[src/rtl/mod_majority_core_if.sv]
// Handshake/data bundle for mod_majority_core: operand words, combinational and
// registered results, valid/ready pairs. OP exists only with MOD_MAJORITY_CH_EN.
interface mod_majority_core_if #(
  parameter int WIDTH = 32
);
  logic [0:WIDTH-1] E;
  logic [0:WIDTH-1] F;
  logic [0:WIDTH-1] G;
  logic [0:WIDTH-1] Y;
  logic             in_valid;
  logic             in_ready;
  logic [0:WIDTH-1] Y_Q;
  logic             out_valid;
  logic             out_ready;
`ifdef MOD_MAJORITY_CH_EN
  logic             OP;
`endif

  modport master (
    output E, F, G, in_valid, out_ready,
`ifdef MOD_MAJORITY_CH_EN
    output OP,
`endif
    input  Y, in_ready, Y_Q, out_valid
  );

  modport slave (
    input  E, F, G, in_valid, out_ready,
`ifdef MOD_MAJORITY_CH_EN
    input  OP,
`endif
    output Y, in_ready, Y_Q, out_valid
  );
endinterface

[src/rtl/mod_majority_core.sv]
// Bitwise majority (optionally SHA-256 choose when MOD_MAJORITY_CH_EN is defined)
// with a combinational output and a one-deep valid/ready output register.
module mod_majority_core #(
  parameter int WIDTH = 32
) (
  input logic                 clk,
  input logic                 rst,
  mod_majority_core_if.slave  bus
);

  logic [0:WIDTH-1] y_c;
  logic [0:WIDTH-1] y_q;
  logic             out_valid_q;
  logic             accept;

  always_comb begin
    y_c = (bus.E & bus.F) | (bus.E & bus.G) | (bus.F & bus.G);
`ifdef MOD_MAJORITY_CH_EN
    if (bus.OP) begin
      y_c = (bus.E & bus.F) | (~bus.E & bus.G);
    end
`endif
  end

  // The output register is the only storage, so space opens as soon as it drains.
  assign bus.in_ready  = !out_valid_q || bus.out_ready;
  assign accept        = bus.in_valid && bus.in_ready;

  always_ff @(posedge clk) begin
    if (rst) begin
      y_q         <= '0;
      out_valid_q <= 1'b0;
    end else if (accept) begin
      y_q         <= y_c;
      out_valid_q <= 1'b1;
    end else if (bus.out_ready) begin
      out_valid_q <= 1'b0;
    end
  end

  assign bus.Y         = y_c;
  assign bus.Y_Q       = y_q;
  assign bus.out_valid = out_valid_q;

endmodule

[src/flat_wrapper.sv]
// flat-port wrapper written by rule: the top's interface ports become plain ports
module mod_majority_core_flat 
#(
  parameter int WIDTH = 32
)
  (clk, rst, bus_E, bus_F, bus_G, bus_in_valid, bus_out_ready, bus_Y, bus_in_ready, bus_Y_Q, bus_out_valid);
  mod_majority_core_if #(.WIDTH(WIDTH)) bus_i ();
  input logic clk;
  input logic rst;
  input wire logic [$bits(bus_i.E)-1:0] bus_E;
  input wire logic [$bits(bus_i.F)-1:0] bus_F;
  input wire logic [$bits(bus_i.G)-1:0] bus_G;
  input wire logic [$bits(bus_i.in_valid)-1:0] bus_in_valid;
  input wire logic [$bits(bus_i.out_ready)-1:0] bus_out_ready;
  output wire logic [$bits(bus_i.Y)-1:0] bus_Y;
  output wire logic [$bits(bus_i.in_ready)-1:0] bus_in_ready;
  output wire logic [$bits(bus_i.Y_Q)-1:0] bus_Y_Q;
  output wire logic [$bits(bus_i.out_valid)-1:0] bus_out_valid;
  assign bus_i.E = bus_E;
  assign bus_i.F = bus_F;
  assign bus_i.G = bus_G;
  assign bus_i.in_valid = bus_in_valid;
  assign bus_i.out_ready = bus_out_ready;
  assign bus_Y = bus_i.Y;
  assign bus_in_ready = bus_i.in_ready;
  assign bus_Y_Q = bus_i.Y_Q;
  assign bus_out_valid = bus_i.out_valid;
  mod_majority_core #(.WIDTH(WIDTH)) u_core (.clk(clk), .rst(rst), .bus(bus_i));
endmodule
[config.mk]
export PLATFORM = asap7
export DESIGN_NAME = mod_majority_core_flat
export DESIGN_NICKNAME = d
export VERILOG_FILES = /design/src/rtl/mod_majority_core_if.sv /design/src/rtl/mod_majority_core.sv /design/src/flat_wrapper.sv
export SDC_FILE = /design/constraint.sdc
export NUM_CORES = 1
export LEC_CHECK = 0
export ABC_CLOCK_PERIOD_IN_PS = 315
export BUFFER_PORTS_ARGS = -buffer_cell BUFx4_ASAP7_75t_R
export CAP_MARGIN = 20
export CORE_UTILIZATION = 40
export CORNER = BC
export CTS_BUF_LIST = BUFx2_ASAP7_75t_R
export CTS_CLUSTER_DIAMETER = 8
export DETAILED_ROUTE_END_ITERATION = 6
export PLACE_DENSITY = 0.79
export SKIP_CTS_REPAIR_TIMING = 1
export SLEW_MARGIN = 10
export SYNTH_ARGS = -nofsm -noshare
export SYNTH_HDL_FRONTEND = slang
export SYNTH_SLANG_ARGS = --single-unit
export TNS_END_PERCENT = 10
[constraint.sdc]
# times in ps, capacitances in fF
create_clock -name clk -period 315 [get_ports clk]
set_clock_uncertainty 20 [all_clocks]
set_input_delay 15.75 -clock clk [delete_from_list [all_inputs] [get_ports clk]]
set_output_delay 15.75 -clock clk [all_outputs]
set_load 1 [all_outputs]
# Word-level counts from Yosys, hierarchy flattened
# Cells that the tools add are included.
# op_classes
addsub,0
mul,0
div_mod_pow,0
n_lt_le_gt_ge,0
eq_ne,0
shifts,0
mux,2
n_bitwise,5
n_reduce_logical,4
# op_table
operator,count
$and A32 B32 Y32,3
$or A32 B32 Y32,2
$mux W1,2
$reduce_bool A2 Y1,1
$logic_and A1 B1 Y1,1
$logic_not A1 Y1,1
$logic_or A1 B1 Y1,1
# totals
register_bits,33
latchBits,0
ramBits,0
rom_bits,0
word_cells,13
memories,0

# Longest topological paths before layout
# Gate-level depths: netlist (run 1).
# depth
word_depth,4
depth_mapped,4

# Least setup slack after synthesis (run 1)
# OpenSTA, ideal clock, no wires.
# synth_path
path_kind,register to register
start,reg u_core.out_valid_q (netlist: u_core.bus.out_valid)
end,reg u_core.y_q (netlist bit u_core.bus.Y_Q[7])
setup_time_ps,15.2
t_arrival_ps,127.2
t_required_ps,279.8
path_slack_ps,152.6
stages_incl_launch_ff,4
n_path_buf,1
period_less_slack_ps,162.4
path_cell_list,DFFHQNx1 -> OAI21x1 -> BUFx2 -> OA211x2
# synth_between
elab_chain_cells,3
# synth_rtl
element,line,rtl
from (decl),mod_majority_core.sv:13,logic out_valid_q;
from (signal assigned),mod_majority_core.sv:32,out_valid_q <= 1'b0;
from (signal assigned),mod_majority_core.sv:35,out_valid_q <= 1'b1;
from (signal assigned),mod_majority_core.sv:37,out_valid_q <= 1'b0;
$logic_not A1 Y1,mod_majority_core.sv:26,assign bus.in_ready = !out_valid_q || bus.out_ready;
$logic_or A1 B1 Y1,mod_majority_core.sv:26,
$logic_and A1 B1 Y1,mod_majority_core.sv:27,assign accept = bus.in_valid && bus.in_ready;
to (signal assigned),mod_majority_core.sv:34,y_q <= y_c;
to (decl),mod_majority_core.sv:12,logic [0:WIDTH-1] y_q;
# Every way passes these cells.
# A chain may end at the register's enable or synchronous reset.

# Worst setup path after layout (run 1)
# layout_path
start,reg u_core.out_valid_q (netlist: u_core.bus.out_valid)
end,reg u_core.y_q (netlist bit u_core.bus.Y_Q[21])
# Same word-level chain as after synthesis.

==> results.py, run 1 <==
metrics = {
    "clock_network": {
        "cts_max_path_buffers": 2,
        "tritoncts.num_buffers": 5,
        "clock_latency_of_the_later_clocked_register_in_the_worst_skew_pair_ps": 37,
        "cts_tree": "built",
        "ctsRootBufferMaster": "BUFx2",
        "cts_sinks": 33,
        "clock_pin_slew_on_the_worst_setup_and_hold_paths_ps": 22,
        "cts_max_level": 2,
    },
    "critical_path": {
        "cp_cell_instances": "OAI21x1 -> BUFx6f -> NAND2x1 -> OA211x2",
        "reg2reg_depth": 4,
        "critPathArrivalTime_ps": 219,
        "worst-endpoint-required_ps": 330,
        "critPathKind": "flip-flop to flip-flop",
        "critical_path.slowest_cell": "OAI21x1",
        "max_fo_critical_path": 24,
        "critPathMaxStageDelay_ps": 58,
        "setup.worst_path.end_class": "flip-flop",
        "timing.critical_path.from_type": "flip-flop",
    },
    "power_and_ir_drop": {
        "switching_share": 0.2562,
        "clock_network_power_share": 0.192,
        "power-per-cell-area_nw_per_um2": 9789,
        "power.total_uw": 435.5,
        "internal-power_uw": 323.9,
        "cellLeakagePower_nw": 29.70,
        "vdd_ir_drop_max_v": 0.002574,
        "p_sw_uw": 111.5,
        "power.sequential.fraction": 0.418,
        "share_comb_of_total_power": 0.390,
    },
    "layout": {
        "mostFrequentLayoutCell": "BUFx4",
        "layout_common_cells": "BUFx4, BUFx2, INVx1",
        "filler_cell_count": 301,
        "finish.utilization": 0.8071,
        "area_growth_syn_to_layout_pct": 92.74,
        "sequential_cell_area_sq_um": 9.623,
        "fin_nets": 482,
        "antenna-diode-count": 0,
        "multi_input_combinational_cell_area_sq_um": 11.05,
        "drive_above_1_share": 0.7337,
    },
    "detailed_routing": {
        "dr_total_vias": 2453,
        "first_pass_iters": 2,
        "detail-route-antenna-nets": 0,
        "wl_m2_um": 197,
        "m4_wirelength_um": 116,
        "routed_wire_length_per_instance_um": 1.632,
        "avgViaCountPerCell": 5.613,
        "drt_iter0_drc": 36,
        "m3_wire_length_um": 317,
        "postRouteWirelength_um": 713,
        "drc": 0,
    },
    "floorplanning": {
        "die_area_sq_um": 92.08,
        "row_count": 27,
        "io_pins": 166,
        "fp.dieW_um": 9.596,
        "starting_density_of_the_core": 0.4188,
        "coreArea_sq_um": 55.11,
        "dieHeight_um": 9.596,
    },
    "place": {
        "globalplace.congestion": 0.5116,
        "place_worst_setup_slack_ps": 111.9,
        "placement.io_buffers": 165,
        "place.detailed.hpwl_um": 574.5,
    },
    "global_routing": {
        "gr-total-overflow": 0,
        "total_grt_usage": 0.08927,
        "grt_pass1_wl_um": 1024,
        "grt_pass1_vias": 2314,
        "maximum_number_of_pins_on_one_net_before_global_route_repair": 33,
    },
    "timing": {
        "minimum_clock_period_ps": 203.5,
        "fmax_mhz": 4915,
        "report.final.hold_viol_count": 0,
        "tightest_slew_ps": 128.9,
        "setup_slack_ps": 111.5,
        "fin_setup_tns_ps": 0,
        "holdWs_ps": 1.678,
        "setup-violations-final": 0,
        "final_cycle_share": 0.6459,
        "slew_viol_final": 0,
        "rsz_0062_raised_after_global_routing": "no",
        "max_slew_margin": 0.5970,
    },
    "synth": {
        "synth-simple-area-share": 0.1251,
        "synthAdderAreaFrac": 0.1819,
        "synth_warnings": 1,
        "postSynthRegisterBits": 33,
        "mappedNetlistNets": 276,
        "synthesis.instances": 176,
        "synth_comb_area_leader": "adder cells",
        "post_synth_instance_area_sq_um": 23.08,
        "synth_compound_gate_area_share": 0.1718,
        "synth-xor-area-share": 0,
        "cell_variety_after_synth": 10,
        "syn-mean-instance-area_sq_um": 0.1311,
        "ys_seq_area_frac": 0.4169,
    },
    "run": {
        "drv.max_cap_violation_count": 0,
    },
    "hold_path": {
        "cell_depth_of_the_worst_min_delay_path": 3,
        "worst_min_delay_path_category": "primary input to flip-flop",
    },
    "run_status": {
        "run_status": "finished clean",
    },
}
power groups by stage:
stage	logic, mW	registers, mW	clock network, mW
2_1_floorplan	0.0625	0.187	0
3_3_place_gp	0.157	0.188	0
3_5_place_dp	0.158	0.188	0
4_1_cts	0.159	0.182	0.0850
5_1_grt	0.176	0.183	0.0901
6_report	0.170	0.182	0.0838
flip-flops by register name, summed over array words and instances, names as in the netlist:
signal	cells
u_core.bus.Y_Q	32
u_core.bus.out_valid	1
Yosys cell counts:
| library cell | number | area [sq um] |
|---|---|---|
| AOI21x1 | 1 | 0.1166 |
| OA211x2 | 32 | 3.732 |
| DFFHQNx1 | 33 | 9.623 |
| MAJx2 | 32 | 4.199 |
| BUFx2 | 6 | 0.4374 |
| NAND2x1 | 32 | 2.799 |
| OR2x2 | 1 | 0.08748 |
| OAI21x1 | 1 | 0.1166 |
| BUFx6f | 3 | 0.4374 |
| INVx1 | 35 | 1.531 |
metrics by stage:
stage | cell area (sq um) | instances
6_report | 44.48 | 437
3_5_place_dp | 40.91 | 388
2_1_floorplan | 23.08 | 176
4_1_cts | 41.49 | 396
3_3_place_gp | 40.91 | 388
5_1_grt | 44.48 | 437
path summary, 6_finish.rpt:
path / startpoint / end / slack [ps]
min: bus_E[4] / u_core.bus.Y_Q[27]$_SDFFE_PP0P_ / 2
max reg2reg: u_core.bus.out_valid$_SDFFE_PP0P_ / u_core.bus.Y_Q[21]$_SDFFE_PP0P_ / 112
min reg2reg: u_core.bus.Y_Q[7]$_SDFFE_PP0P_ / u_core.bus.Y_Q[7]$_SDFFE_PP0P_ / 37
max: u_core.bus.out_valid$_SDFFE_PP0P_ / u_core.bus.Y_Q[21]$_SDFFE_PP0P_ / 112
critical path: cells and delay by family (launching register included):
| family | cells | cell delay (ps) |
|---|---|---|
| and+or+nand+nor | 1 | 8 |
| AOI/OAI and AO/OA | 2 | 84 |
| DFF | 1 | 45 |
| buffers and inverters | 1 | 35 |
final cells by class:
cell class                 instances  share of cell area
clock buffer                       8             0.01311
inverter                          35             0.03441
multi-input combinational         99              0.2484
sequential                        33              0.2163
tap                               54             0.03540
timing repair buffer             208              0.4523
logic make-up (layout without fill, tap and decap cells):
group           count (synthesis)  in the layout
simple gates                   33             33
fa+ha+maj                      32             32
compound gates                 34             34
flops                          33             33
buf+inv                        44            251
metal layers:
layer | global-route usage | up-vias | part of all wire
M5 | 0.05717 | 0 | 0.12
M7 | 0 | - | 0
M2 | 0.1539 | 1155 | 0.28
M3 | 0.1615 | 211 | 0.44
M1 | - | 993 | -
M4 | 0.07254 | 94 | 0.16
M6 | 0 | 0 | 0
Note: power is estimated with default switching activity, not from simulation.
==> run 2, diff against run 1 <==
--- a/config.mk
+++ b/config.mk
@@ -5,7 +5,7 @@
 export SDC_FILE = /design/constraint.sdc
 export NUM_CORES = 1
 export LEC_CHECK = 0
-export ABC_CLOCK_PERIOD_IN_PS = 315
+export ABC_CLOCK_PERIOD_IN_PS = 200
 export BUFFER_PORTS_ARGS = -buffer_cell BUFx4_ASAP7_75t_R
 export CAP_MARGIN = 20
 export CORE_UTILIZATION = 40
==> constraint.sdc (replaced) <==
# times in ps, capacitances in fF
create_clock -name clk -period 200 [get_ports clk]
set_clock_uncertainty 20 [all_clocks]
set_input_delay 10 -clock clk [delete_from_list [all_inputs] [get_ports clk]]
set_output_delay 10 -clock clk [all_outputs]
set_load 1 [all_outputs]
==> results.py, run 2 (synthesized netlist as in run 1, its figures left out) <==
metrics = {
    "run_status": {
        "run_status": "finished clean",
    },
    "timing": {
        "setup-violations-final": 0,
        "rsz_0062_raised_after_global_routing": "no",
        "fin_setup_tns_ps": 0,
        "slew_viol_final": 0,
        "max_slew_margin": 0.6137,
        "final_cycle_share": 0.8604,
        "setup_slack_ps": 27.92,
        "report.final.hold_viol_count": 0,
        "fmax_mhz": 5811,
        "tightest_slew_ps": 123.6,
        "minimum_clock_period_ps": 172.1,
    },
    "critical_path": {
        "critical_path.slowest_cell": "DFFHQNx1",
        "startpoint": "u_core.bus.out_valid$_SDFFE_PP0P_",
        "cp_cell_instances": "OAI21x1 -> BUFx6f -> NAND2x1 -> OA211x2",
        "worst-endpoint-required_ps": 209,
        "critPathKind": "flip-flop to flip-flop",
        "critPathMaxStageDelay_ps": 47,
        "critPathArrivalTime_ps": 181,
        "critical_path.reg2reg.startpoint": "u_core.bus.out_valid$_SDFFE_PP0P_",
        "timing.critical_path.from_type": "flip-flop",
        "setup.worst_path.end_class": "flip-flop",
        "max_fo_critical_path": 64,
    },
    "layout": {
        "fin_area_sq_um": 46.48,
        "drive_above_1_share": 0.7524,
        "mostFrequentLayoutCell": "BUFx4",
        "antenna-diode-count": 0,
        "max_ffs_per_register": 32,
        "filler_cell_count": 254,
        "layout_common_cells": "BUFx4, BUFx2, INVx1",
        "area_growth_syn_to_layout_pct": 101.4,
        "fin_nets": 511,
    },
    "clock_network": {
        "clock_latency_of_the_later_clocked_register_in_the_worst_skew_pair_ps": 37,
        "cts_max_path_buffers": 2,
        "clock_pin_slew_on_the_worst_setup_and_hold_paths_ps": 24,
        "ctsRootBufferMaster": "BUFx2",
        "cts_sinks": 33,
        "tritoncts.num_buffers": 5,
        "cts_tree": "built",
        "cts_max_level": 2,
    },
    "detailed_routing": {
        "detail-route-antenna-nets": 0,
        "drt_iter0_drc": 69,
        "dr_total_vias": 2560,
        "routed_wire_length_per_instance_um": 1.603,
        "first_pass_iters": 3,
        "m3_wire_length_um": 330,
        "wl_m2_um": 234,
        "drc": 0,
        "m4_wirelength_um": 96,
        "avgViaCountPerCell": 5.494,
        "postRouteWirelength_um": 747,
        "top_layer": "M5",
    },
    "floorplanning": {
        "fp.dieW_um": 9.596,
        "io_pins": 166,
        "die_area_sq_um": 92.08,
        "coreArea_sq_um": 55.11,
        "row_count": 27,
        "dieHeight_um": 9.596,
        "starting_density_of_the_core": 0.4188,
    },
    "place": {
        "globalplace.congestion": 0.5080,
        "place.detailed.hpwl_um": 578.3,
        "placement.io_buffers": 165,
        "place_worst_setup_slack_ps": 31.59,
        "post_dp_cell_area_sq_um": 40.77,
    },
    "power_and_ir_drop": {
        "power-per-cell-area_nw_per_um2": 15000,
        "cellLeakagePower_nw": 30.83,
        "vdd_ir_drop_max_v": 0.004241,
    },
    "hold_path": {
        "worst_min_delay_path_category": "primary input to flip-flop",
        "hold_path_origin": "bus_F[19]",
    },
    "global_routing": {
        "gr-total-overflow": 0,
        "grt_pass1_wl_um": 1066,
        "maximum_number_of_pins_on_one_net_before_global_route_repair": 65,
        "grt_pass1_vias": 2397,
        "total_grt_usage": 0.09286,
    },
    "run": {
        "drv.max_cap_violation_count": 0,
    },
}
-- run 2: cell count changes in the layout (fill, tap and decap cells not counted) --
cell,change
INVx2,+3
BUFx2,+27
BUFx6f,-1
-- run 2: worst max-delay path: cells and delay by family, from the launching register on --
| family | cells | cell delay, ps |
|---|---|---|
| buffers and inverters | 1 | 25 |
| AOI/OAI and AO/OA | 2 | 32 |
| and+or+nand+nor | 1 | 18 |
| DFF | 1 | 47 |
-- run 2: power breakdown --
group | switching (mW) | leakage, nW | total (mW) | internal, mW
sequential | 0.0151 | 5.29 | 0.286 | 0.271
clock | 0.0871 | 0.315 | 0.126 | 0.0387
combinational | 0.0859 | 25.2 | 0.285 | 0.199
total | 0.188 | 30.8 | 0.697 | 0.509
-- run 2: layer usage --
metal,track usage,vias up
M5,0.06432,0
M3,0.1650,203
M2,0.1734,1208
M6,0,0
M7,0,-
M1,-,1051
M4,0.05976,98
-- run 2: final cells by class --
cell class | instances | area [sq um] | share of cell area
Clock buffer | 5 | 0.3645 | 0.007842
Clock inverter | 3 | 0.1750 | 0.003764
Inverter | 35 | 1.531 | 0.03294
Multi-Input combinational cell | 99 | 11.05 | 0.2378
Sequential cell | 33 | 9.623 | 0.2070
Tap cell | 54 | 1.575 | 0.03388
Timing Repair Buffer | 237 | 22.16 | 0.4768
-- run 2: final timing paths --
kind / to / slack (ps) / cells after the start
worst max-delay path: u_core.bus.Y_Q[25]$_SDFFE_PP0P_ / 28 / 4
worst min-delay path: u_core.bus.Y_Q[12]$_SDFFE_PP0P_ / 8 / 4
worst max register to register: u_core.bus.Y_Q[25]$_SDFFE_PP0P_ / 28 / 4
worst min register to register: u_core.bus.Y_Q[25]$_SDFFE_PP0P_ / 37 / 2
-- run 2: through the flow --
step / util / hold WS (ps) / cells / total power [mW]
floorplan: - / -15.27 / 176 / 0.3925
global placement: 0.7397 / 2.131 / 387 / 0.5415
detailed placement: 0.7397 / 2.102 / 387 / 0.5436
CTS: 0.7495 / -40.86 / 395 / 0.6617
global route: 0.8434 / 5.766 / 466 / 0.7181
finish: 0.8434 / 7.647 / 466 / 0.6974
==> run 3, diff against run 2 <==
--- a/config.mk
+++ b/config.mk
@@ -5,7 +5,7 @@
 export SDC_FILE = /design/constraint.sdc
 export NUM_CORES = 1
 export LEC_CHECK = 0
-export ABC_CLOCK_PERIOD_IN_PS = 200
+export ABC_CLOCK_PERIOD_IN_PS = 160
 export BUFFER_PORTS_ARGS = -buffer_cell BUFx4_ASAP7_75t_R
 export CAP_MARGIN = 20
 export CORE_UTILIZATION = 40
@@ -13,7 +13,7 @@
 export CTS_BUF_LIST = BUFx2_ASAP7_75t_R
 export CTS_CLUSTER_DIAMETER = 8
 export DETAILED_ROUTE_END_ITERATION = 6
-export PLACE_DENSITY = 0.79
+export PLACE_DENSITY = 0.83
 export SKIP_CTS_REPAIR_TIMING = 1
 export SLEW_MARGIN = 10
 export SYNTH_ARGS = -nofsm -noshare
==> constraint.sdc (replaced) <==
# times in ps, capacitances in fF
create_clock -name clk -period 160 [get_ports clk]
set_clock_uncertainty 20 [all_clocks]
set_input_delay 8 -clock clk [delete_from_list [all_inputs] [get_ports clk]]
set_output_delay 8 -clock clk [all_outputs]
set_load 1 [all_outputs]
==> results.py, run 3 (synthesized netlist as in run 1, its figures left out) <==
metrics = {
    "timing": {
        "setup_slack_ps": -1.707,
        "holdWs_ps": 6.506,
        "setup-violations-final": 5,
        "tightest_slew_ps": 47.49,
        "report.final.hold_viol_count": 0,
        "minimum_clock_period_ps": 161.7,
        "rsz_0062_raised_after_global_routing": "no",
        "slew_viol_final": 0,
        "fmax_mhz": 6184,
        "final_cycle_share": 1.011,
        "fin_setup_tns_ps": -4.361,
        "max_slew_margin": 0.8516,
    },
    "clock_network": {
        "clock_pin_slew_on_the_worst_setup_and_hold_paths_ps": 22,
        "cts_max_level": 2,
        "ctsRootBufferMaster": "BUFx2",
        "cts_sinks": 33,
        "cts_max_path_buffers": 2,
        "cts_tree": "built",
        "clock_latency_of_the_later_clocked_register_in_the_worst_skew_pair_ps": 36,
        "tritoncts.num_buffers": 5,
    },
    "floorplanning": {
        "coreArea_sq_um": 55.11,
        "row_count": 27,
        "fp.dieW_um": 9.596,
        "io_pins": 166,
        "starting_density_of_the_core": 0.4188,
        "die_area_sq_um": 92.08,
        "dieHeight_um": 9.596,
    },
    "place": {
        "placement.io_buffers": 165,
        "globalplace.congestion": 0.5275,
        "place.detailed.hpwl_um": 581,
    },
    "detailed_routing": {
        "drc": 0,
        "postRouteWirelength_um": 791,
        "detail-route-antenna-nets": 0,
        "first_pass_iters": 4,
        "avgViaCountPerCell": 5.593,
        "drt_iter0_drc": 44,
        "dr_total_vias": 2612,
        "routed_wire_length_per_instance_um": 1.694,
    },
    "critical_path": {
        "critPathArrivalTime_ps": 171,
        "timing.critical_path.from_type": "flip-flop",
        "setup.worst_path.end_class": "flip-flop",
        "timing.reg2reg.setup_slack_ps": -2,
        "crit_buf_inv": 1,
        "max_fo_critical_path": 37,
        "r2r-end": "u_core.bus.Y_Q[29]$_SDFFE_PP0P_",
        "crit_end": "u_core.bus.Y_Q[29]$_SDFFE_PP0P_",
        "startpoint": "u_core.bus.out_valid$_SDFFE_PP0P_",
        "critPathMaxStageDelay_ps": 47,
        "critPathKind": "flip-flop to flip-flop",
        "critical_path.reg2reg.startpoint": "u_core.bus.out_valid$_SDFFE_PP0P_",
        "critical_path.slowest_cell": "DFFHQNx1",
        "timing.critical_path.max_delay_family": "flip-flops",
        "cp_cell_instances": "OAI21x1 -> BUFx24 -> NAND2x1 -> OA211x2",
        "critical_path_depth": 4,
        "worst-endpoint-required_ps": 169,
        "reg2reg_depth": 4,
    },
    "run": {
        "drv.max_cap_violation_count": 0,
    },
    "layout": {
        "fin_nets": 513,
        "antenna-diode-count": 0,
        "mostFrequentLayoutCell": "BUFx4",
        "layout_common_cells": "BUFx4, BUFx2, INVx1",
        "area_growth_syn_to_layout_pct": 103.5,
        "finish.utilization": 0.8521,
        "drive_above_1_share": 0.7530,
        "max_ffs_per_register": 32,
    },
    "power_and_ir_drop": {
        "power-per-cell-area_nw_per_um2": 18610,
        "vdd_ir_drop_max_v": 0.005152,
        "cellLeakagePower_nw": 31.38,
        "power.total_uw": 873.9,
    },
    "run_status": {
        "run_status": "finished, violations left",
        "failed_checks": "setup timing",
    },
    "global_routing": {
        "gr-total-overflow": 0,
        "grt_pass1_wl_um": 1028,
        "grt_pass1_vias": 2366,
        "maximum_number_of_pins_on_one_net_before_global_route_repair": 38,
        "total_grt_usage": 0.09023,
    },
    "hold_path": {
        "worst_min_delay_path_category": "primary input to flip-flop",
    },
}
run 3: where the power goes:
part           switching (mW)  internal [mW]  leakage (nW)
Combinational           0.110          0.253          25.8
Clock                   0.100         0.0522         0.294
Sequential             0.0190          0.339          5.29
run 3: worst reg2reg max path, stage delays in order (launching register included):
cell and delay (ps):
DFFHQNx1 47, OAI21x1 17, BUFx24 26, NAND2x1 23, OA211x2 21
run 3: metal layers:
layer	wire length (um)	vias to the layer above	global-route usage
M1	-	1054	-
M2	220	1238	0.1529
M3	378	216	0.1730
M4	107	104	0.06113
M5	83	0	0.06051
M6	0	0	0
M7	0	-	0
run 3: cell type report:
| class | instances | area, sq um |
|---|---|---|
| tap | 54 | 1.575 |
| sequential | 33 | 9.623 |
| inverter | 35 | 1.531 |
| clock inverter | 1 | 0.05832 |
| multi-input combinational | 99 | 11.05 |
| clock buffer | 6 | 0.4374 |
| fill | 229 | 8.150 |
| timing repair buffer | 239 | 22.69 |
run 3: stage by stage:
stage,instances,setup slack [ps],area [sq um]
2_1_floorplan,176,-0.2373,23.08
3_3_place_gp,389,7.883,41.29
3_5_place_dp,389,5.279,41.29
4_1_cts,396,8.501,41.79
5_1_grt,467,0.9787,46.96
6_report,467,-1.707,46.96
run 3: worst min path at each step:
stage | start | endpoint | slack [ps] | depth (start not counted)
6_report | bus_F[19] | u_core.bus.Y_Q[12]$_SDFFE_PP0P_ | 7 | 4
3_3_place_gp | rst | u_core.bus.out_valid$_SDFFE_PP0P_ | -0.07 | 2
3_5_place_dp | rst | u_core.bus.out_valid$_SDFFE_PP0P_ | 0.1 | 2
5_1_grt | bus_G[19] | u_core.bus.Y_Q[12]$_SDFFE_PP0P_ | 5 | 4
2_1_floorplan | rst | u_core.bus.out_valid$_SDFFE_PP0P_ | -17 | 1
4_1_cts | rst | u_core.bus.out_valid$_SDFFE_PP0P_ | -42 | 2
